==> config.mk <==
export PLATFORM = ihp-sg13g2
export DESIGN_NAME = clk_speed_controller
export DESIGN_NICKNAME = d
export VERILOG_FILES = /design/src/rtl/clk_speed_controller.sv
export SDC_FILE = /design/constraint.sdc
export NUM_CORES = 1
export LEC_CHECK = 0
export ABC_AREA = 1
export BUFFER_PORTS_ARGS = -buffer_cell sg13g2_buf_2
export CAP_MARGIN = 20
export CORE_AREA = 18 18 81 84
export CTS_CLUSTER_SIZE = 7
export DETAILED_ROUTE_END_ITERATION = 10
export DIE_AREA = 0 0 99 102
export PLACE_DENSITY = 0.79
export SLEW_MARGIN = 5
export SYNTH_ARGS = -nofsm -noshare
export SYNTH_HDL_FRONTEND = slang
export SYNTH_SLANG_ARGS = --single-unit
==> constraint.sdc <==
create_clock -name sys_clk -period 0.95 [get_ports sys_clk]
set_input_delay 0.095 -clock sys_clk [delete_from_list [all_inputs] [get_ports sys_clk]]
set_output_delay 0.095 -clock sys_clk [all_outputs]
set_load 0.005 [all_outputs]
==> src/rtl/clk_speed_controller.sv <==
// Button-driven tap selector for clk_divider with glitch-free re-emission of the divided clock.
// Optional macro DEBOUNCE_EN adds a stable-count filter on each synchronized button.
module clk_speed_controller #(
    parameter int unsigned SIZE            = 32,
    parameter int unsigned DEFAULT_SEL     = 24,
    parameter int unsigned MIN_SEL         = 0,
    parameter int unsigned MAX_SEL         = SIZE - 1,
    parameter int unsigned DEBOUNCE_CYCLES = 1000000
) (
    input  logic                     sys_clk,
    input  logic                     sys_rst_n,
    input  logic                     btn_up,
    input  logic                     btn_down,
    input  logic                     block_clk,
    output logic [$clog2(SIZE)-1:0]  speed_selector,
    output logic                     clk_out,
    output logic                     busy,
    output logic                     sel_changed
);

    localparam int unsigned SelW = $clog2(SIZE);
    localparam logic [SelW-1:0] MinSel = SelW'(MIN_SEL);
    localparam logic [SelW-1:0] MaxSel = SelW'(MAX_SEL);
    localparam logic [SelW-1:0] DefSel = SelW'(DEFAULT_SEL);

    if (DEBOUNCE_CYCLES == 0 || MAX_SEL >= SIZE || MIN_SEL > MAX_SEL ||
        DEFAULT_SEL < MIN_SEL || DEFAULT_SEL > MAX_SEL) begin : g_param_check
        $error("clk_speed_controller: inconsistent parameters");
    end

    typedef enum logic [1:0] {StIdle, StDrain, StSwitch, StSettle} state_e;

    // Bit 0 carries the up button, bit 1 the down button.
    logic [1:0] sync1_q, sync2_q, edge_prev_q, lvl, press_p;
    logic       up_p, down_p;

    always_ff @(posedge sys_clk or negedge sys_rst_n) begin
        if (!sys_rst_n) begin
            sync1_q     <= '0;
            sync2_q     <= '0;
            edge_prev_q <= '0;
        end else begin
            sync1_q     <= {btn_down, btn_up};
            sync2_q     <= sync1_q;
            edge_prev_q <= lvl;
        end
    end

`ifdef DEBOUNCE_EN
    localparam int unsigned CntW = $clog2(DEBOUNCE_CYCLES + 1);
    localparam logic [CntW-1:0] CntLast = CntW'(DEBOUNCE_CYCLES - 1);

    logic [CntW-1:0] db_cnt_q [2];
    logic [CntW-1:0] db_cnt_d [2];
    logic [1:0]      filt_q, filt_d;

    // Any cycle where the raw level agrees with the filtered one restarts the count.
    always_comb begin
        filt_d = filt_q;
        for (int i = 0; i < 2; i++) begin
            db_cnt_d[i] = '0;
            if (sync2_q[i] != filt_q[i]) begin
                if (db_cnt_q[i] == CntLast) begin
                    filt_d[i] = sync2_q[i];
                end else begin
                    db_cnt_d[i] = db_cnt_q[i] + CntW'(1);
                end
            end
        end
    end

    always_ff @(posedge sys_clk or negedge sys_rst_n) begin
        if (!sys_rst_n) begin
            filt_q      <= '0;
            db_cnt_q[0] <= '0;
            db_cnt_q[1] <= '0;
        end else begin
            filt_q      <= filt_d;
            db_cnt_q[0] <= db_cnt_d[0];
            db_cnt_q[1] <= db_cnt_d[1];
        end
    end

    assign lvl = filt_q;
`else
    assign lvl = sync2_q;
`endif

    assign press_p = lvl & ~edge_prev_q;
    assign up_p    = press_p[0];
    assign down_p  = press_p[1];

    state_e          state_q, state_d;
    logic [SelW-1:0] sel_q, sel_d;
    logic [SelW-1:0] target_q, target_d;
    logic [1:0]      settle_q, settle_d;
    logic            gate_en_q, gate_en_d;
    logic            blk_q;
    logic            clk_out_q, clk_out_d;
    logic            sel_changed_q, sel_changed_d;

    always_comb begin
        state_d       = state_q;
        sel_d         = sel_q;
        target_d      = target_q;
        settle_d      = settle_q;
        gate_en_d     = gate_en_q;
        sel_changed_d = 1'b0;
        clk_out_d     = blk_q & gate_en_q;

        unique case (state_q)
            StIdle: begin
                if (up_p && !down_p && sel_q < MaxSel) begin
                    target_d = sel_q + SelW'(1);
                    state_d  = StDrain;
                end else if (down_p && !up_p && sel_q > MinSel) begin
                    target_d = sel_q - SelW'(1);
                    state_d  = StDrain;
                end
            end
            // Close the gate only while the divided clock is low so no high is cut short.
            StDrain: begin
                if (!blk_q) begin
                    gate_en_d = 1'b0;
                    state_d   = StSwitch;
                end
            end
            StSwitch: begin
                sel_d    = target_q;
                settle_d = '0;
                state_d  = StSettle;
            end
            // Two cycles let blk_q pick up the new tap before reopening on a low phase.
            StSettle: begin
                if (settle_q != 2'd2) begin
                    settle_d = settle_q + 2'd1;
                end else if (!blk_q) begin
                    gate_en_d     = 1'b1;
                    sel_changed_d = 1'b1;
                    state_d       = StIdle;
                end
            end
            default: state_d = StIdle;
        endcase
    end

    always_ff @(posedge sys_clk or negedge sys_rst_n) begin
        if (!sys_rst_n) begin
            state_q       <= StIdle;
            sel_q         <= DefSel;
            target_q      <= DefSel;
            settle_q      <= '0;
            gate_en_q     <= 1'b1;
            blk_q         <= 1'b0;
            clk_out_q     <= 1'b0;
            sel_changed_q <= 1'b0;
        end else begin
            state_q       <= state_d;
            sel_q         <= sel_d;
            target_q      <= target_d;
            settle_q      <= settle_d;
            gate_en_q     <= gate_en_d;
            blk_q         <= block_clk;
            clk_out_q     <= clk_out_d;
            sel_changed_q <= sel_changed_d;
        end
    end

    assign speed_selector = sel_q;
    assign clk_out        = clk_out_q;
    assign busy           = (state_q != StIdle);
    assign sel_changed    = sel_changed_q;

endmodule

# Word level (Yosys, flattened, before mapping)
# Index checks and enable logic that the tools add are counted.
[op_classes]
add_sub_neg = 3
n_mul = 0
n_div = 0
order_cmp = 2
muxes = 17
eq_ne = 9
reduce_logical = 15
shifts = 0
bitwise = 3
[op_table]
columns = ["cell", "count"]
rows = [
  ["two-way mux 2 bit", 6],
  ["two-way mux 5 bit", 2],
  ["!= test 2 bit, second input constant", 5],
  ["one-hot mux 2 bit (4 select lines)", 1],
  ["AND reduction 4 bit", 2],
  ["nonzero test 2 bit", 4],
  ["two-way mux 1 bit", 6],
  ["adder 5 x 1 -> 5 bit, second input constant", 1],
  ["greater-than comparator 5 x 1 -> 1 bit, second input constant", 1],
  ["less-than comparator 5 bit, second input constant", 1],
  ["subtractor 5 x 1 -> 5 bit, second input constant", 1],
  ["equality test 2 bit, second input constant", 2],
  ["logical AND 1 bit", 4],
  ["one-hot mux 2 bit (2 select lines)", 1],
  ["AND reduction 2 bit", 2],
  ["!= test 3 bit, second input constant", 1],
  ["adder 2 x 1 -> 2 bit, second input constant", 1],
  ["AND 2 bit", 1],
  ["equality test 2 x 1 -> 1 bit, second input constant", 1],
  ["zero test 1 bit", 2],
  ["zero test 2 bit", 1],
  ["NOT 2 bit", 1],
  ["one-hot mux 1 bit (2 select lines)", 1],
  ["AND 1 bit", 1],
]
[totals]
elab_cells = 60
ff_bits = 24
out_inout_bits = 8
rom_bits = 0
memories = 0
latch_bits = 0
mem_bits_rw = 0

# Longest topological paths before layout
[logic_depth]
word_depth = 8
ltp_mapped = 10
mapped_depth_nobuf = 10

# Worst setup path before layout
# Ideal clock, no wire load.
[synth_path]
kind = "register -> register"
startpoint = "register sel_q[4], in the netlist speed_selector[4]"
endpoint = "register target_q[3]"
t_arrival_ps = 767
path_stages_with_launch = 10
setup_ps = 117
path_buffers = 0
slack_ps = 66
path_cell_list = "dfrbpq_1 inv_2 nor2b_1 nand2_2 nand2_2 nand2_2 inv_2 nor2_2 nand3_1 nand2_1"
[synth_via]
elab_chain_len = 4
[synth_lines]
columns = ["item", "line_no", "source"]
rows = [
  ["from (decl)", "94", "logic [SelW-1:0] sel_q, sel_d;"],
  ["from (signal assigned)", "150", "sel_q <= DefSel;"],
  ["from (signal assigned)", "159", "sel_q <= sel_d;"],
  ["less-than comparator 5 bit or greater-than comparator 5 x 1 -> 1 bit (tied branches)", "113, 116", ""],
  ["logical AND 1 bit (on tied branches)", "113, 116", ""],
  ["nonzero test 2 bit (no source line)", "--", ""],
  ["AND reduction 2 bit (no source line)", "--", ""],
  ["to (signal assigned)", "151", "target_q <= DefSel;"],
  ["to (signal assigned)", "160", "target_q <= target_d;"],
  ["to (decl)", "95", "logic [SelW-1:0] target_q, target_d;"],
]
# Several ways; a longest one is shown, not always the timed one.
# A chain may end at the register's enable or synchronous reset.

# Worst setup path after layout
[layout_path]
startpoint = "register sel_q[1], in the netlist speed_selector[1]"
endpoint = "register target_q[0]"
# The elaborated chain is that of the path after synthesis.

==> Implementation_results.wiki <==
{| class="wikitable"
! Metric !! Value
|-
| Starting density of the core || 0.4706
|-
| Library cells used by synthesis || 18
|-
| Number of placed cells counting well taps || 129
|-
| Worst slack after detailed placement || -0.04543 ns
|-
| X dimension of the die || 99 um
|-
| CTS clock-pin slew for the worst setup and hold paths || 0.07 ns
|-
| Total global routing overflow || 0
|-
| I/O Pins || 13
|-
| Post-synthesis instance area || 1887 um2
|-
| Critical path start-end classification || reg -> reg
|-
| Vias in the first global route || 871
|-
| CP endpoint kind || flip-flop
|-
| Std cell rows || 17
|-
| Number of slew-limit violations in the final report || 0
|-
| Critical path's largest stage delay || 0.22 ns
|-
| Number of warnings printed during yosys synthesis || 1
|-
| Worst R2R Setup Slack || -0.1 ns
|-
| Setup ws final || -0.09611 ns
|-
| Synthesized flop and latch total || 24
|-
| Global-route wire length before repair || 5191 um
|-
| Worst Max-Slew Pin Slew || 0.2391 ns
|-
| Die Outline Area || 10100 um2
|-
| Slowest stage cell, crit path || sg13g2_dfrbpq_2
|-
| Antenna violation net count after detailed routing || 0
|-
| Cell type group with the largest total delay on the critical path || simple AND/OR/NAND/NOR gates
|-
| Routability congestion estimate || 0.4809
|-
| Synthesized area per cell || 17.80 um2
|-
| Post-Synthesis Cells || 106
|-
| Highest fanout seen on the critical path || 5
|-
| Total Routing Usage GR || 0.04871
|-
| Unrepaired setup endpoints after global routing || true
|-
| Worst clock skew || 0.008248 ns
|-
| Half-perimeter wire length after placement || 2342 um
|-
| Standby leakage power || 0.1181 uW
|-
| Pins over their fanout limit || 0
|-
| Drt drc || 0
|-
| Worst flop-to-flop path startpoint || speed_selector[1]$_DFFE_PN0P_
|-
| Worst Setup EP || target_q[0]$_DFFE_PN0P_
|-
| Register area share after synthesis || 0.6231
|-
| Time the worst path needs with I/O delays and setup || 1.046 ns
|-
| Number of tap cells inserted || 0
|-
| H-tree level count || 2
|-
| Critical path buffer and inverter count || 3
|-
| Maximum VDD drop || 9.073 mV
|-
| Final std cell area, no fill || 2364 um2
|-
| Most common flop cell mapped by yosys || sg13g2_dfrbpq_1
|-
| First element of the critical path || speed_selector[1]$_DFFE_PN0P_
|-
| Final Routed Wirelength || 3174 um
|-
| Number of vias in the routed layout || 853
|-
| Max transition margin || 0.9046
|-
| Number of clock sinks || 24
|-
| Diodes inserted || 0
|-
| Insertion delay of the later-clocked pin in the worst-skew pair || 0.20 ns
|-
| Largest net degree at the start of global routing || 9
|-
| CP Data Arrival Time || 1.13 ns
|-
| Area contributors post-synth || sg13g2_dfrbpq_1, sg13g2_nand2_1, sg13g2_a21oi_1, sg13g2_nand3_1, sg13g2_nor2_1
|-
| Final worst hold slack || 0.1178 ns
|-
| Leading cell type by number of instances after synthesis || sg13g2_dfrbpq_1
|-
| Max-cap violations || 0
|-
| Clk buf depth || 2
|-
| Num CTS Buffers || 5
|-
| Net count reported at finish || 159
|-
| Area share of the largest cell type after synthesis || 0.6231
|-
| HP Class || in -> async
|-
| Final period util || 1.101
|-
| Required time reported for the critical path endpoint || 1.03 ns
|-
| Initial detailed-routing violation count || 88
|-
| Number of stages on the worst setup path || 10
|-
| Post-DP Area || 2077 um2
|-
| Post-Layout Cell Count || 152
|-
| Endpoints failing setup || 5
|-
| IO buf count || 12
|-
| Violated checks || setup timing
|-
| Net count after synthesis || 111
|-
| FILL cells || 205
|-
| End of the worst register-to-register path || target_q[0]$_DFFE_PN0P_
|-
| Highest attainable clock frequency || 955.9 MHz
|-
| Number of antenna violations at the first check in global routing || 0
|-
| Number of iterations in the first detailed-routing pass || 4
|-
| Setup crit start kind || flip-flop
|-
| DR WL/cell || 20.88 um
|-
| Cells along the critical path || buf_8, nor2_2, nand3_1, nand3_1, nand2_2, inv_2, nor2_2, buf_1, nor2_1, a21oi_1
|-
| Power Dens Cells || 1390 nW/um2
|-
| Clock tree from TritonCTS || built
|-
| Library cell occupying the most area in the post-synthesis netlist || sg13g2_dfrbpq_1
|-
| Post-synthesis to final-layout area growth || 25.29%
|-
| Final-report hold violation count || 0
|-
| Most frequent cells after synthesis || sg13g2_dfrbpq_1, sg13g2_nand2_1, sg13g2_nor2_1, sg13g2_a21oi_1, sg13g2_nand3_1
|-
| Core ar. || 4010 um2
|-
| Cell depth of the worst flop-to-flop path || 10
|-
| Root Buffer Master || sg13g2_buf_2
|-
| Mean number of vias per cell || 5.612
|-
| Result of the run || complete, but fails checks
|-
| Fraction of final layout cells sized beyond drive strength 1 || 0.3355
|-
| Height of the chip || 102 um
|}
## cell usage in the layout (no fill, tap or decap), types with 5 or more instances in the layout
| master | instances |
|---|---|
| sg13g2_nand2_2 | 8 |
| sg13g2_inv_2 | 5 |
| sg13g2_nor2_1 | 7 |
| sg13g2_buf_2 | 19 |
| sg13g2_buf_1 | 23 |
| sg13g2_a21oi_1 | 9 |
| sg13g2_nand2_1 | 14 |
| sg13g2_dfrbpq_2 | 6 |
| sg13g2_nor2_2 | 7 |
| sg13g2_inv_1 | 6 |
| sg13g2_nand3_1 | 9 |
| sg13g2_dfrbpq_1 | 18 |
## cells by family (layout without fill, tap and decap cells)
family | count (synthesis) | count (layout) | synth area share
mux | 2 | 2 | 0.01923
compound gates | 13 | 13 | 0.06250
buf+inv | 15 | 61 | 0.05673
xor+xnor | 2 | 2 | 0.01538
simple gates | 50 | 50 | 0.2231
flops | 24 | 24 | 0.6231
## power by group
group	switching (uW)	internal (uW)
Sequential	156	1830
Clock	193	105
Combinational	526	481
## sequential cells by signal, summed over array words and instances, names as in the netlist
name,cells
sel_changed,1
settle_q,2
target_q,5
edge_prev_q,2
speed_selector,5
gate_en_q,1
blk_q,1
clk_out,1
sync1_q,2
lvl,2
state_q,2
## area by class of cell
cell class | instances | area [um2] | area share
Sequential cell | 24 | 1187 | 0.5019
Clock buffer | 5 | 45.36 | 0.01919
Inverter | 14 | 108.9 | 0.04605
Multi-Input combinational cell | 67 | 633.2 | 0.2678
Timing Repair Buffer | 42 | 390.1 | 0.1650
## per-layer routing
layer | routed length (um) | vias to the layer above | track usage
Metal5 | 0 | - | 0
Metal4 | 188 | 0 | 0.004701
Metal3 | 1177 | 26 | 0.06912
Metal2 | 1809 | 375 | 0.1274
Metal1 | - | 452 | -
## worst reg2reg max path, stage by stage, from the launching register on
cell and delay [ns]:
sg13g2_dfrbpq_2 0.22, sg13g2_buf_8 0.08, sg13g2_nor2_2 0.03, sg13g2_nand3_1 0.05, sg13g2_nand3_1 0.10, sg13g2_nand2_2 0.05
sg13g2_inv_2 0.04, sg13g2_nor2_2 0.12, sg13g2_buf_1 0.12, sg13g2_nor2_1 0.05, sg13g2_a21oi_1 0.07
## timing repair
item / CTS / global route
hold buffers: 3 / 0
hold endpoints to repair: 3 / 0
resized for setup: 12 / 7
endpoints found under the setup margin: 5 / 5
pin swaps: 7 / 11
setup buffers: 11 / 6
## through the flow
stage	utilization	power, uW	setup TNS [ns]
2_1_floorplan	-	2436	0
3_3_place_gp	0.5181	2727	0
3_5_place_dp	0.5181	2784	-0.1668
4_1_cts	0.5742	3208	-0.02001
5_1_grt	0.5896	3489	-0.6263
6_report	0.5896	3287	-0.3340
## how the worst min path moves through the flow
stage                                          to                 start
after floorplan                   blk_q$_DFF_PN0_             block_clk
after global placement           lvl[0]$_DFF_PN0_  sync1_q[0]$_DFF_PN0_
after detailed placement         lvl[0]$_DFF_PN0_  sync1_q[0]$_DFF_PN0_
after CTS                 target_q[3]$_DFFE_PN1P_             sys_rst_n
after global routing      target_q[3]$_DFFE_PN1P_             sys_rst_n
final                     target_q[3]$_DFFE_PN1P_             sys_rst_n
(Power assumes the default switching activity.)
